File: src/rtl/sensor_pkg.sv
//------------------------------------------------------------------------------
// Module   : sensor_pkg
// Purpose  : Shared constants for the sensor input-conditioning stage.
// Revision : 1.0 - initial release
//------------------------------------------------------------------------------
`default_nettype none

package sensor_pkg;
   localparam int CH_ARM                  = 0;
   localparam int CH_TRIGGER              = 1;
   localparam int CH_CONFIRM              = 2;
   localparam int DEFAULT_DEBOUNCE_CYCLES = 16;
   localparam int EVENT_COUNT_W           = 8;
endpackage

`default_nettype wire

File: src/rtl/debounce_channel.sv
//------------------------------------------------------------------------------
// Module   : debounce_channel
// Purpose  : One channel: 2-flop synchronizer, stability counter, level and
//            registered rise/fall pulses.
// Revision : 1.0 - initial release
//------------------------------------------------------------------------------
`default_nettype none

module debounce_channel #(
   parameter int DEBOUNCE_CYCLES = 16
) (
   input  logic clk,
   input  logic rst_n,
   input  logic raw_in,
   input  logic clear,
   output logic level_out,
   output logic rise_pulse,
   output logic fall_pulse,
   output logic busy,
   output logic rise_accept
);

   localparam int              CNT_W     = $clog2(DEBOUNCE_CYCLES);
   localparam logic [CNT_W-1:0] c_CNT_MAX = CNT_W'(DEBOUNCE_CYCLES - 1);

   logic             r_sync1;
   logic             r_sync2;
   logic             r_level;
   logic             r_rise;
   logic             r_fall;
   logic [CNT_W-1:0] r_cnt;

   logic w_mismatch;
   logic w_accept;

   assign w_mismatch = (r_sync2 != r_level);
   // clear overrides an accept landing on the same edge
   assign w_accept   = w_mismatch && (r_cnt == c_CNT_MAX) && !clear;

   always_ff @(posedge clk or negedge rst_n) begin
      if (!rst_n) begin
         r_sync1 <= 1'b0;
         r_sync2 <= 1'b0;
      end else begin
         r_sync1 <= raw_in;
         r_sync2 <= r_sync1;
      end
   end

   always_ff @(posedge clk or negedge rst_n) begin
      if (!rst_n) begin
         r_level <= 1'b0;
         r_rise  <= 1'b0;
         r_fall  <= 1'b0;
         r_cnt   <= '0;
      end else begin
         r_rise <= w_accept && r_sync2;
         r_fall <= w_accept && !r_sync2;
         if (w_accept) begin
            r_level <= r_sync2;
         end
         if (clear || !w_mismatch || w_accept) begin
            r_cnt <= '0;
         end else begin
            r_cnt <= r_cnt + 1'b1;
         end
      end
   end

   assign level_out   = r_level;
   assign rise_pulse  = r_rise;
   assign fall_pulse  = r_fall;
   assign busy        = (r_cnt != '0);
   assign rise_accept = w_accept && r_sync2;

endmodule

`default_nettype wire

File: src/rtl/sensor_debounce.sv
//------------------------------------------------------------------------------
// Module   : sensor_debounce
// Purpose  : Debounces the alarm sensor pins and counts trigger-channel rises.
// Revision : 1.0 - initial release
//------------------------------------------------------------------------------
`default_nettype none

module sensor_debounce
   import sensor_pkg::*;
#(
   parameter int DEBOUNCE_CYCLES = DEFAULT_DEBOUNCE_CYCLES,
   parameter int CHANNELS        = 3
) (
   input  logic                     clk,
   input  logic                     rst_n,
   input  logic [CHANNELS-1:0]      raw_in,
   input  logic                     clear,
   output logic [CHANNELS-1:0]      level_out,
   output logic [CHANNELS-1:0]      rise_pulse,
   output logic [CHANNELS-1:0]      fall_pulse,
   output logic                     busy,
   output logic [EVENT_COUNT_W-1:0] event_count
);

   logic [CHANNELS-1:0]      w_busy;
   logic [CHANNELS-1:0]      w_rise_accept;
   logic [EVENT_COUNT_W-1:0] r_event_count;
   logic                     w_unused;

   generate
      for (genvar i = 0; i < CHANNELS; i++) begin : g_channel
         debounce_channel #(
            .DEBOUNCE_CYCLES (DEBOUNCE_CYCLES)
         ) u_channel (
            .clk         (clk),
            .rst_n       (rst_n),
            .raw_in      (raw_in[i]),
            .clear       (clear),
            .level_out   (level_out[i]),
            .rise_pulse  (rise_pulse[i]),
            .fall_pulse  (fall_pulse[i]),
            .busy        (w_busy[i]),
            .rise_accept (w_rise_accept[i])
         );
      end
   endgenerate

   // Counted on the accept edge so the count moves together with rise_pulse[1]
   always_ff @(posedge clk or negedge rst_n) begin
      if (!rst_n) begin
         r_event_count <= '0;
      end else if (clear) begin
         r_event_count <= '0;
      end else if (w_rise_accept[CH_TRIGGER] && (r_event_count != '1)) begin
         r_event_count <= r_event_count + 1'b1;
      end
   end

   assign busy        = |w_busy;
   assign event_count = r_event_count;
   assign w_unused    = &{1'b0, w_rise_accept};

endmodule

`default_nettype wire

File: config.mk
export PLATFORM = asap7
export DESIGN_NAME = sensor_debounce
export DESIGN_NICKNAME = d
export VERILOG_FILES = /design/src/rtl/sensor_pkg.sv /design/src/rtl/debounce_channel.sv /design/src/rtl/sensor_debounce.sv
export SDC_FILE = /design/constraint.sdc
export NUM_CORES = 1
export LEC_CHECK = 0
export BUFFER_PORTS_ARGS = -buffer_cell BUFx2_ASAP7_75t_R
export CAP_MARGIN = 20
export CORE_MARGIN = 1.5
export CORE_UTILIZATION = 45
export CORNER = BC
export DETAILED_ROUTE_END_ITERATION = 10
export HOLD_SLACK_MARGIN = 12.0
export MAX_ROUTING_LAYER = M5
export PLACE_DENSITY_LB_ADDON = 0.25
export SETUP_SLACK_MARGIN = 15.0
export SLEW_MARGIN = 5
export SYNTH_ARGS = -nofsm -noshare
export SYNTH_HDL_FRONTEND = slang
export SYNTH_SLANG_ARGS = --single-unit
File: constraint.sdc
# times in ps, capacitances in fF
create_clock -name clk -period 240 [get_ports clk]
set_input_delay 12 -clock clk [delete_from_list [all_inputs] [get_ports clk]]
set_output_delay 12 -clock clk [all_outputs]
set_load 5 [all_outputs]
## Word-level counts from Yosys, hierarchy flattened

Cells that the tools add are included.

| storage, ports and cells | value |
|---|---|
| register bits after elaboration | 35 |
| output and inout bits | 18 |

| operators by class | value |
|---|---|
| add/sub/neg operators | 4 |
| eq/ne operators | 7 |
| muxes and demuxes | 5 |
| reductions and logical operators | 31 |

Operators with widths:

| kind | count |
|---|---|
| two-way mux 8 bit | 2 |
| logical AND 1 bit | 13 |
| adder 4 x 1 -> 4 bit (second input constant) | 3 |
| equality test 4 bit (second input constant) | 3 |
| two-way mux 4 bit | 3 |
| nonzero test 4 bit | 3 |
| adder 8 x 1 -> 8 bit (second input constant) | 1 |
| inequality test 8 bit (second input constant) | 1 |
| logical NOT 1 bit | 7 |
| logical OR 1 bit | 6 |
| inequality test 1 bit | 3 |
| OR reduction 3 bit | 1 |
| nonzero test 2 bit | 1 |

## Longest topological paths before layout

Gate-level depths: netlist of run 1.

| depth | value |
|---|---|
| depth in word-level cells | 7 |
| mapped depth | 7 |
| gate-level depth less buffers | 5 |

## By module

From an unflattened synthesis of run 1, not the netlist that was laid out.

| second synthesis, totals | value |
|---|---|
| cell total of the unflattened synthesis | 146 |
| area total of the unflattened synthesis | 23.313 µm² |

By module, submodules not included:

| module | instances | cells an instance | area an instance (µm²) | sequential area each (µm²) |
|---|---|---|---|---|
| debounce_channel | 3 | 34 | 5.599 | 3.412 |
| sensor_debounce | 1 | 44 | 6.517 | 3.033 |

## Worst setup path after synthesis of run 1

OpenSTA, ideal clock, no wires.

| timing path | value |
|---|---|
| kind | register to register |
| start point | register g_channel[1].u_channel.r_cnt[0] |
| end point | register r_event_count[4], in the netlist event_count[4] |
| data arrival time | 172.2 ps |
| required time | 225.4 ps |
| setup slack | 53.2 ps |
| cell stages (with the launch flop) | 7 |
| buffers on the path | 1 |
| clock period less this slack | 186.8 ps |
| path through | DFFASRHQNx1 > OR4x1 > OR3x1 > BUFx6f > INVx8 > AND5x2 > AO21x2 |

| on the way | value |
|---|---|
| cells in the longest elaborated chain, start to end | 6 |

RTL lines:

| what | RTL line | text |
|---|---|---|
| start, declared | debounce_channel.sv:31 | `logic [CNT_W-1:0] r_cnt;` |
| start signal, assigned | debounce_channel.sv:65 | `r_cnt <= r_cnt + 1'b1;` |
| equality test 4 bit | debounce_channel.sv:38 | `assign w_accept = w_mismatch && (r_cnt == c_CNT_MAX) && !clear;` |
| logical AND 1 bit (2 in a row) | debounce_channel.sv:38 |  |
| logical AND 1 bit | debounce_channel.sv:74 | `assign rise_accept = w_accept && r_sync2;` |
| via g_channel[1].u_channel.rise_accept | debounce_channel.sv:20 | `output logic rise_accept` |
| logical AND 1 bit | sensor_debounce.sv:54 | `end else if (w_rise_accept[CH_TRIGGER] && (r_event_count != '1)) begin` |
| nonzero test 2 bit (no source line) | n/a |  |
| end signal, assigned | sensor_debounce.sv:55 | `r_event_count <= r_event_count + 1'b1;` |
| end, declared | sensor_debounce.sv:27 | `logic [EVENT_COUNT_W-1:0] r_event_count;` |

The timed path passes the listed nets, and every way through them passes these cells.
A chain may end at the register's enable or synchronous reset.

## Worst setup path in the final report of run 1

| timing path | value |
|---|---|
| start point | register g_channel[0].u_channel.r_cnt[1] |
| end point | output port busy |

| on the way | value |
|---|---|
| cells in the longest elaborated chain, start to end | 2 |

RTL lines:

| what | RTL line | text |
|---|---|---|
| start, declared | debounce_channel.sv:31 |  |
| start signal, assigned | debounce_channel.sv:65 |  |
| nonzero test 4 bit | debounce_channel.sv:73 | `assign busy = (r_cnt != '0);` |
| OR reduction 3 bit | sensor_debounce.sv:59 | `assign busy = \|w_busy;` |
| end, declared | sensor_debounce.sv:21 | `output logic busy,` |

No other way between the ends.

==> results of run 1 <==
[where the power goes]
part           internal [mW]  switching [mW]  leakage, nW  total (mW)
Clock                 0.0706          0.0729        0.565       0.143
Sequential             0.141         0.00496         3.71       0.145
Combinational         0.0184          0.0227         9.40      0.0411
[state kept, by name, summed over array words and instances, names as in the netlist]
register / cells
g_channel.u_channel.r_sync1: 3
g_channel.u_channel.fall_pulse: 3
event_count: 8
g_channel.u_channel.r_cnt: 12
g_channel.u_channel.r_sync2: 3
g_channel.u_channel.rise_pulse: 3
g_channel.u_channel.level_out: 3
[timing repair]
item	4_1_cts	5_1_grt
hold buffers	17	1
endpoints found under the setup margin	0	1
gates resized for setup	0	0
setup buffers	0	2
hold endpoints to repair	48	2
[worst max-delay path: cells and delay by family (launching register included)]
| family | cells | cell delay (ps) |
|---|---|---|
| simple gates | 3 | 87 |
| flops | 1 | 55 |
| buf+inv | 2 | 25 |
[logic make-up (layout without fill, tap and decap cells)]
group / Yosys count / after routing / synth area share
simple gates: 56 / 56 / 0.228
buf+inv: 36 / 77 / 0.0918
flops: 35 / 35 / 0.553
compound gates: 18 / 18 / 0.0851
xor+xnor: 6 / 6 / 0.0401
other cells: 1 / 35 / 0.00182
[area by class of cell]
cell class	count	area [um^2]
fillers	258	20.7
flip-flops and latches	35	13.3
multi-input cells	80	8.47
repair buffers	45	3.34
tie cells	35	1.53
well taps	52	1.52
inverters	24	1.17
clock buffers	8	0.787
[placed cells by master, fill, tap and decap left out]
| master | n |
|---|---|
| AO21x2 | 2 |
| AO21x1 | 1 |
| XNOR2x2 | 1 |
| AOI21x1 | 6 |
| OR5x1 | 2 |
| BUFx2 | 47 |
| AND4x1 | 3 |
| INVx2 | 1 |
| TIEHIx1 | 35 |
| AND5x2 | 1 |
| AND3x1 | 14 |
| OR3x1 | 8 |
| INVx1 | 22 |
| AND2x2 | 4 |
| AND5x1 | 2 |
| DFFASRHQNx1 | 35 |
| NOR2x1 | 9 |
| NOR3x1 | 1 |
| OR4x1 | 3 |
| INVx8 | 1 |
| BUFx3 | 4 |
| BUFx8 | 2 |
| OR2x2 | 4 |
| OAI21x1 | 9 |
| OR3x4 | 2 |
| NAND2x1 | 3 |
| XOR2x2 | 5 |
[worst max path at each step]
| stage | startpoint | endpoint |
|---|---|---|
| after floorplan | g_channel[1].u_channel.r_cnt[0] | event_count[4] |
| after global placement | g_channel[1].u_channel.r_cnt[0] | event_count[5] |
| after detailed placement | g_channel[1].u_channel.r_cnt[0] | event_count[6] |
| after CTS | g_channel[0].u_channel.r_cnt[0] | busy |
| after global routing | g_channel[0].u_channel.r_cnt[1] | busy |
| final | g_channel[0].u_channel.r_cnt[1] | busy |
[layer usage]
layer  GRT usage  vias up
M7             -        -
M6             -        0
M5        0.0196        0
M4        0.0223       20
M3         0.109       55
M2        0.0847      895
M1             -      601
==> results by group, run 1 <==
Global route
  – Largest net degree at the start of global routing: 36
  – Aggregate global-route resource usage: 0.0634
  – Number of global-route vias before repair: 1538
  – Gr ovfl total: 0
  – First-pass GRT wire length: 674 um

Worst setup path
  – Worst r2r dst: event_count[6]
  – Startpoint types: flop
  – Critical path's slowest cell: DFFASRHQNx1
  – Data arrival, critical path: 206 ps
  – FF-to-FF path depth: 5
  – Crit path cell chain: AND4x1 -> AND5x1 -> AND5x1 -> INVx1 -> BUFx2
  – Crit-path max FO: 4
  – Reg2Reg Setup Slack: 26 ps
  – Worst path required time: 228 ps
  – Critical Path Sink Type: output port
  – Critical path class: reg -> out
  – Slowest Stage Delay on Critical Path: 55 ps
  – R2R Path Start: g_channel[1].u_channel.r_cnt[0]
  – Crit-path most repeated cell: AND5x1

Detailed routing
  – DR vias: 1571
  – Top Metal Used: M5
  – TritonRoute pass-1 iters: 2
  – Routed wl M3: 230 um
  – First DRT Iteration DRCs: 19
  – Drt wl/cell: 1.46 um
  – Routed wl M4: 28 um
  – DRT Wirelength: 408 um
  – Vias per cell: 5.63
  – Remaining DRCs: 0
  – M2 Wirelength: 136 um
  – Post-DRT Antenna Nets: 0

Floorplanning
  – # rows: 26
  – IO Count: 24
  – Core Area: 50.8 um^2
  – Die area: 106 um^2
  – Die X: 10.3 um
  – Die height: 10.3 um
  – Initial Util: 0.472

Min path
  – Min-Delay Path Class: in -> async

Logic synthesis
  – Post-synth top area share: 0.553
  – Synth Instances: 152
  – Flops & latches, synth: 35
  – Yosys cell types: 27
  – Syn Area/Cell: 0.158 um^2
  – Register area share after synthesis: 0.553
  – Prevailing post-synth register cell: DFFASRHQNx1
  – YS warnings: 1
  – List of most frequent post-synthesis cells: DFFASRHQNx1, INVx1, AND3x1
  – Largest area contributor in the netlist: DFFASRHQNx1
  – Asr flop ratio synth: 1.00
  – Area contributors post-synth: DFFASRHQNx1, AND3x1, OAI21x1
  – Count leader, synth: DFFASRHQNx1
  – Synth Cell Area: 24.0 um^2

Layout
  – Fin cells: 279
  – Final core utilization: 0.592
  – Antenna Cells: 0
  – Layout Nets: 232
  – Final instance area: 30.1 um^2
  – P&R area growth vs syn: 25.4%
  – Share of cells above drive strength 1: 0.326

Power and ir drop
  – Overall power: 0.330 mW
  – Leakage power total: 13.7 nW
  – VDD IR max: 1.81 mV
  – PD cells: 11000 nW/um^2

Timing
  – Slew headroom: 0.630
  – Final Cycle Share: 0.907
  – Clock skew: 2.83 ps
  – Slew of the pin with the lowest slew margin: 118 ps
  – Setup violations, final: 0
  – Minimum clock period: 218 ps
  – Worst setup margin: 22.3 ps
  – Setup_tns: 0 ps
  – Fmax: 4590 MHz
  – Final hold vios: 0
  – RSZ-0062 raised after global routing: false
  – Hold Worst Slack: 11.6 ps
  – Final Max Slew Viols: 0

Place
  – Port bufs: 23
  – DP Cell Count: 251
  – Routability cong.: 0.568
  – HPWL Detailed: 291 um
  – Placed cell areas: 27.8 um^2
  – Post-place setup slack: 31.8 ps

Clock network
  – Cts bufs inserted: 5
  – Worst-path clk slew: 23 ps
  – Clk buf depth: 2
  – Worst-skew pair later-pin latency: 38 ps
  – CTS Root Cell: BUFx2
  – TritonCTS sink count: 35
  – Htree depth: 2
  – CTS tree: built

Run
  – Max-cap violations: 0

Run status
  – Status: finished clean
Power figures use the tool's default switching activity.
==> inputs of run 2 (changes only) <==
--- a/config.mk
+++ b/config.mk
@@ -8,7 +8,7 @@
 export BUFFER_PORTS_ARGS = -buffer_cell BUFx2_ASAP7_75t_R
 export CAP_MARGIN = 20
 export CORE_MARGIN = 1.5
-export CORE_UTILIZATION = 45
+export CORE_UTILIZATION = 57
 export CORNER = BC
 export DETAILED_ROUTE_END_ITERATION = 10
 export HOLD_SLACK_MARGIN = 12.0
==> run 2 against run 1 <==
Effect of this change: sequential power is essentially flat; total power shrank 1.2%; highest routed layer unchanged; clock power is essentially flat; critical path depth is the same; critical path type unchanged; cell count shrank 3.6%.
==> results by group, run 2 (same netlist as run 1, synthesis figures left out) <==
Place
  – Port bufs: 23 (unchanged)
  – Routability cong.: 0.553 (-2.5%)
  – Post-place setup slack: 28.4 ps (-3.41 ps)
  – DP Cell Count: 244 (-2.8%)
  – HPWL Detailed: 275 um (-5.6%)

Clock network
  – Htree depth: 2 (unchanged)
  – Worst-path clk slew: 23 ps (about the same)
  – Cts bufs inserted: 5 (unchanged)
  – Clk buf depth: 2 (unchanged)
  – TritonCTS sink count: 35 (unchanged)
  – CTS tree: built
  – CTS Root Cell: BUFx2
  – Worst-skew pair later-pin latency: 37 ps (about the same)
  – # Post-CTS Setup Buffers: 0 (unchanged)

Layout
  – Fin cells: 269 (-3.6%)
  – Max reg flops: 12 (unchanged)
  – Share of cells above drive strength 1: 0.314 (-0.0121)
  – Largest Register: g_channel.u_channel.r_cnt
  – Multi-input gate area: 8.47 um^2 (unchanged)
  – FILL cells: 191 (-26%)
  – Final core utilization: 0.741 (+0.149)
  – Antenna Cells: 0 (unchanged)
  – Most common cell after layout, fill and taps aside: BUFx2
  – Register Area: 13.3 um^2 (unchanged)
  – P&R area growth vs syn: 23.3%
  – Most frequent cells in the layout: BUFx2, DFFASRHQNx1, TIEHIx1
  – Layout Nets: 228 (-1.7%)

Worst setup path
  – Data arrival, critical path: 206 ps (about the same)
  – Crit path cell chain: AND4x1 -> AND5x1 -> AND5x1 -> INVx1 -> BUFx2
  – Critical path's slowest cell: DFFASRHQNx1
  – Critical Path Sink Type: output port
  – Critical path class: reg -> out
  – Crit-path most repeated cell: AND5x1
  – Worst path required time: 228 ps (about the same)
  – Cell family with most CP delay: simple AND/OR/NAND/NOR gates
  – Crit-path max FO: 5 (+1)
  – Slowest Stage Delay on Critical Path: 56 ps (+2 ps)
  – Worst path bufs/invs: 2 (unchanged)
  – Startpoint types: flop

Detailed routing
  – Remaining DRCs: 0 (unchanged)
  – Post-DRT Antenna Nets: 0 (unchanged)
  – First DRT Iteration DRCs: 21 (+2)
  – Drt wl/cell: 1.40 um (-4.2%)
  – DR vias: 1550 (-1.3%)
  – TritonRoute pass-1 iters: 2 (unchanged)
  – DRT Wirelength: 377 um (-7.6%)
  – Vias per cell: 5.76 (+2.3%)

Timing
  – Setup_tns: 0 ps (unchanged)
  – Minimum clock period: 218 ps (+0.690 ps)
  – Slew of the pin with the lowest slew margin: 110 ps (-8.44 ps)
  – Hold Worst Slack: 12.8 ps (+1.20 ps)
  – Final hold vios: 0 (unchanged)
  – Slew headroom: 0.656 (+0.0264)
  – Clock skew: 2.91 ps (+0.0802 ps)
  – Worst setup margin: 21.6 ps (-0.691 ps)
  – Final Max Slew Viols: 0 (unchanged)
  – RSZ-0062 raised after global routing: false
  – Fmax: 4580 MHz (-0.32%)
  – Final Cycle Share: 0.910 (+0.00288)
  – Setup violations, final: 0 (unchanged)

Floorplanning
  – Core Area: 39.9 um^2 (-21%)
  – # rows: 23 (-12%)
  – Die area: 90.0 um^2 (-15%)
  – Die X: 9.49 um (-7.9%)
  – Die height: 9.49 um (-7.9%)
  – IO Count: 24 (unchanged)
  – Initial Util: 0.601 (+0.129)

Power and ir drop
  – VDD IR max: 4.48 mV (+150%)
  – Leakage power total: 13.2 nW (-3.2%)
  – PD cells: 11000 nW/um^2 (+0.47%)

Global route
  – Largest net degree at the start of global routing: 36 (unchanged)
  – Aggregate global-route resource usage: 0.0722 (+0.00882)
  – First-pass GRT wire length: 637 um (-5.5%)
  – Number of global-route vias before repair: 1466 (-4.7%)
  – Gr ovfl total: 0 (unchanged)

Run status
  – Status: finished clean

Run
  – Max-cap violations: 0 (unchanged)

Min path
  – Min-Delay Path Class: in -> async
[run 2: report_power, final]
| part | internal, mW | total [mW] | switching [mW] |
|---|---|---|---|
| Sequential | 0.141 | 0.145 | 0.00468 |
| Combinational | 0.0175 | 0.0401 | 0.0226 |
| Clock | 0.0706 | 0.141 | 0.0700 |
| Total | 0.229 | 0.326 | 0.0973 |
[run 2: repair_timing]
| action | CTS | global route |
|---|---|---|
| endpoints found under the hold margin | 48 | 0 |
| hold buffers | 17 | 0 |
| gates resized for setup | 0 | 0 |
[run 2: through the flow]
stage / cell area, um^2 / total power [mW]
floorplan: 25.5 / 0.176
global placement: 27.5 / 0.184
detailed placement: 27.5 / 0.184
CTS: 29.6 / 0.327
global route: 29.6 / 0.337
finish: 29.6 / 0.326
[run 2: worst paths after layout]
check / startpoint / end / slack [ps] / cells past startpoint
max: g_channel[0].u_channel.r_cnt[0] / busy / 22 / 5
min: rst_n / g_channel[2].u_channel.fall_pulse / 13 / 3
max reg2reg: g_channel[1].u_channel.r_cnt[2] / event_count[7] / 24 / 5
min reg2reg: g_channel[0].u_channel.r_sync1 / g_channel[0].u_channel.r_sync2 / 30 / 1
max in group asynchronous: rst_n / g_channel[0].u_channel.level_out / 202 / 3
min in group clk: clear / event_count[1] / 13 / 4
[run 2: worst register-to-register path, delay by kind of cell (launching register included)]
kind | cells | stage delay (ps)
flip-flops | 1 | 54
AND/OR/NAND/NOR | 3 | 126
buffers and inverters | 1 | 14
AO/OA/AOI/OAI | 1 | 10
[run 2: layout make-up]
cell class                 count  area share
clock buffer                   8      0.0266
inverter                      24      0.0394
multi-input combinational     80       0.286
sequential                    35       0.449
tap                           46      0.0454
tie                           35      0.0518
timing repair buffer          41       0.102
[run 2: layer usage]
layer  wire length (um)  GRT usage  vias to the layer above  share of wire
M4                   30     0.0196                       23          0.080
M3                  201      0.114                       83           0.53
M1                    -          -                      593              -
M2                  126      0.111                      851           0.33
M7                    0          -                        -              0
M6                    0          -                        0              0
M5                   18     0.0255                        0          0.048
==> inputs of run 3 (changes only) <==
--- a/config.mk
+++ b/config.mk
@@ -7,14 +7,14 @@
 export LEC_CHECK = 0
 export BUFFER_PORTS_ARGS = -buffer_cell BUFx2_ASAP7_75t_R
 export CAP_MARGIN = 20
-export CORE_MARGIN = 1.5
-export CORE_UTILIZATION = 57
+export CORE_MARGIN = 1.2
+export CORE_UTILIZATION = 52
 export CORNER = BC
 export DETAILED_ROUTE_END_ITERATION = 10
 export HOLD_SLACK_MARGIN = 12.0
 export MAX_ROUTING_LAYER = M5
 export PLACE_DENSITY_LB_ADDON = 0.25
-export SETUP_SLACK_MARGIN = 15.0
+export SETUP_SLACK_MARGIN = 30.0
 export SLEW_MARGIN = 5
 export SYNTH_ARGS = -nofsm -noshare
 export SYNTH_HDL_FRONTEND = slang
==> constraint.sdc (replaced) <==
# times in ps, capacitances in fF
create_clock -name clk -period 180 [get_ports clk]
set_input_delay 9 -clock clk [delete_from_list [all_inputs] [get_ports clk]]
set_output_delay 9 -clock clk [all_outputs]
set_load 5 [all_outputs]
==> run 3 against run 2 <==
Effect of this change: the run now ends with negative setup slack unresolved; first-iteration DRC count up 14%; utilization decreased by 1.3 points; global-route usage up 1.2 points; wire length increased by 12%; total power increased by 36%; clock power grew 33%; register-to-register slack worse by 25 ps; count of clock-buffer cells in the layout did not move; combinational power increased by 58%; worst hold slack better by 2.9 ps; largest power group unchanged.
==> results by group, run 3 (same netlist as run 1, synthesis figures left out) <==
Clock network
  – CTS tree: built
  – Cts bufs inserted: 5 (unchanged)
  – Htree depth: 2 (unchanged)
  – CTS Root Cell: BUFx2
  – Worst-path clk slew: 23 ps (about the same)
  – Clk buf depth: 2 (unchanged)
  – TritonCTS sink count: 35 (unchanged)
  – Worst-skew pair later-pin latency: 37 ps (about the same)

Worst setup path
  – Startpoint types: flop
  – Data arrival, critical path: 183 ps (-24 ps)
  – Worst path required time: 171 ps (-57 ps)
  – Critical path's slowest cell: DFFASRHQNx1
  – Crit-path max FO: 2 (-3)
  – Slowest Stage Delay on Critical Path: 47 ps (-10 ps)
  – Reg2Reg Setup Slack: -1 ps (-25 ps)
  – Crit-path most repeated cell: AND5x1
  – R2R Path Start: g_channel[1].u_channel.r_cnt[0]
  – Critical Path Sink Type: output port
  – Critical path class: reg -> out
  – Cell family with most CP delay: simple AND/OR/NAND/NOR gates
  – Worst path bufs/invs: 2 (unchanged)
  – Crit path cell chain: AND4x1 -> AND5x1 -> AND5x1 -> INVx2 -> BUFx6f
  – Worst setup startpoint: g_channel[0].u_channel.r_cnt[2]
  – Worst r2r dst: event_count[4]
  – CP Depth: 5 (unchanged)
  – FF-to-FF path depth: 6 (+1)

Global route
  – First-pass GRT wire length: 719 um (+13%)
  – Largest net degree at the start of global routing: 36 (unchanged)
  – Gr ovfl total: 0 (unchanged)
  – Aggregate global-route resource usage: 0.0847 (+0.0125)
  – Number of global-route vias before repair: 1587 (+8.3%)

Min path
  – Min-delay src: raw_in[2]
  – Hold path cells: 5
  – Min-Delay Path Class: in -> reg
  – Hold worst-path end: g_channel[2].u_channel.r_sync1

Power and ir drop
  – Comb power frac: 0.143 (+0.020)
  – Net Switching: 0.132 mW (+36%)
  – PD cells: 14000 nW/um^2 (+27%)
  – Internal Power: 0.311 mW (+36%)
  – Leakage power total: 16.7 nW (+26%)
  – Sw Ratio: 0.299 (about the same)
  – Power share of the sequential group: 0.434 (-0.011)
  – VDD IR max: 3.45 mV (-23%)
  – Clock power frac: 0.424 (-0.007)

Timing
  – Fmax: 5220 MHz
  – Final Max Slew Viols: 0 (unchanged)
  – Worst setup margin: -11.6 ps (-33.2 ps)
  – Final hold vios: 0 (unchanged)
  – Minimum clock period: 192 ps
  – Clock skew: 2.86 ps (-0.0489 ps)
  – Setup violations, final: 2 (+2)
  – Slew of the pin with the lowest slew margin: 117 ps (+6.75 ps)
  – Slew headroom: 0.635 (-0.0211)
  – RSZ-0062 raised after global routing: true
  – Final Cycle Share: 1.06
  – Hold Worst Slack: 15.7 ps (+2.92 ps)

Detailed routing
  – Vias per cell: 5.76 (-0.12%)
  – DRT Wirelength: 424 um (+12%)
  – Remaining DRCs: 0 (unchanged)
  – First DRT Iteration DRCs: 24 (+14%)
  – TritonRoute pass-1 iters: 2 (unchanged)
  – DR vias: 1669 (+7.7%)
  – Drt wl/cell: 1.46 um (+4.3%)
  – Post-DRT Antenna Nets: 0 (unchanged)

Place
  – Routability cong.: 0.555 (+0.40%)
  – Placed cell areas: 28.9 um^2 (+4.9%)
  – Port bufs: 23 (unchanged)
  – HPWL Detailed: 292 um (+6.1%)

Floorplanning
  – Die X: 9.19 um (-3.1%)
  – Core Area: 43.4 um^2 (+8.7%)
  – Initial Util: 0.553 (-0.0483)
  – IO Count: 24 (unchanged)
  – Die height: 9.19 um (-3.1%)
  – Die area: 84.5 um^2 (-6.1%)
  – # rows: 24 (+4.3%)

Run status
  – Failing checks: negative setup slack
  – Status: complete, but fails checks

Layout
  – P&R area growth vs syn: 31.7%
  – Antenna Cells: 0 (unchanged)
  – Max reg flops: 12 (unchanged)
  – Largest Register: g_channel.u_channel.r_cnt
  – Share of cells above drive strength 1: 0.384 (+0.0704)
  – FILL cells: 240 (+26%)
  – Most common cell after layout, fill and taps aside: BUFx2
  – Final instance area: 31.6 um^2 (+6.9%)
  – Most frequent cells in the layout: BUFx2, DFFASRHQNx1, TIEHIx1
  – Layout Nets: 247 (+8.3%)

Run
  – Max-cap violations: 0 (unchanged)
run 3: power groups by stage:
| stage | Combinational [mW] | Clock, mW | Sequential (mW) |
|---|---|---|---|
| finish | 0.0632 | 0.188 | 0.192 |
| global route | 0.0662 | 0.199 | 0.193 |
| CTS | 0.0613 | 0.190 | 0.192 |
| detailed placement | 0.0498 | 0 | 0.198 |
| global placement | 0.0496 | 0 | 0.198 |
| floorplan | 0.0346 | 0 | 0.200 |
run 3: routing by layer:
layer / global-route usage / up-vias / wire length (um)
M3: 0.142 / 88 / 229
M2: 0.129 / 931 / 151
M5: 0.0198 / 0 / 16
M1: - / 631 / -
M4: 0.0233 / 19 / 26
M6: - / 0 / 0
M7: - / - / 0
run 3: final cells by class:
class	count	area (um^2)	share of cell area
clock buffer	8	0.787	0.0249
tie	35	1.53	0.0485
multi-input combinational	80	8.50	0.269
inverter	24	1.20	0.0378
tap	48	1.40	0.0443
timing repair buffer	60	4.91	0.156
sequential	35	13.3	0.420
run 3: metrics by stage:
step	std cells	worst slack (ps)	TNS [ps]	utilization	power (mW)
after floorplan	186	-4.33	-8.87	-	0.234
after global placement	260	6.09	0	0.666	0.247
after detailed placement	260	4.85	0	0.666	0.248
after CTS	289	-11.4	-11.4	0.723	0.444
after global routing	290	-18.8	-38.9	0.728	0.458
final	290	-11.6	-12.7	0.728	0.443
run 3: how the worst max path moves through the flow:
stage                      to  slack (ps)
6_report                 busy         -12
5_1_grt                  busy         -19
4_1_cts                  busy         -11
3_5_place_dp   event_count[4]           5
3_3_place_gp   event_count[4]           6
2_1_floorplan  event_count[4]          -4
run 3: worst reg2reg max path, stage by stage, from the launching register on:
cell	delay, ps
DFFASRHQNx1	46
OR4x1	34
OR3x1	28
BUFx6f	18
INVx8	9
AND5x2	22
AO21x2	13
run 3: repair_timing:
item,CTS,global route
gates resized for setup,6,6
setup endpoints to repair,9,16
setup buffers,2,1
endpoints found under the hold margin,48,0
pin swaps,9,2
hold buffers,18,0
cloned,1,0
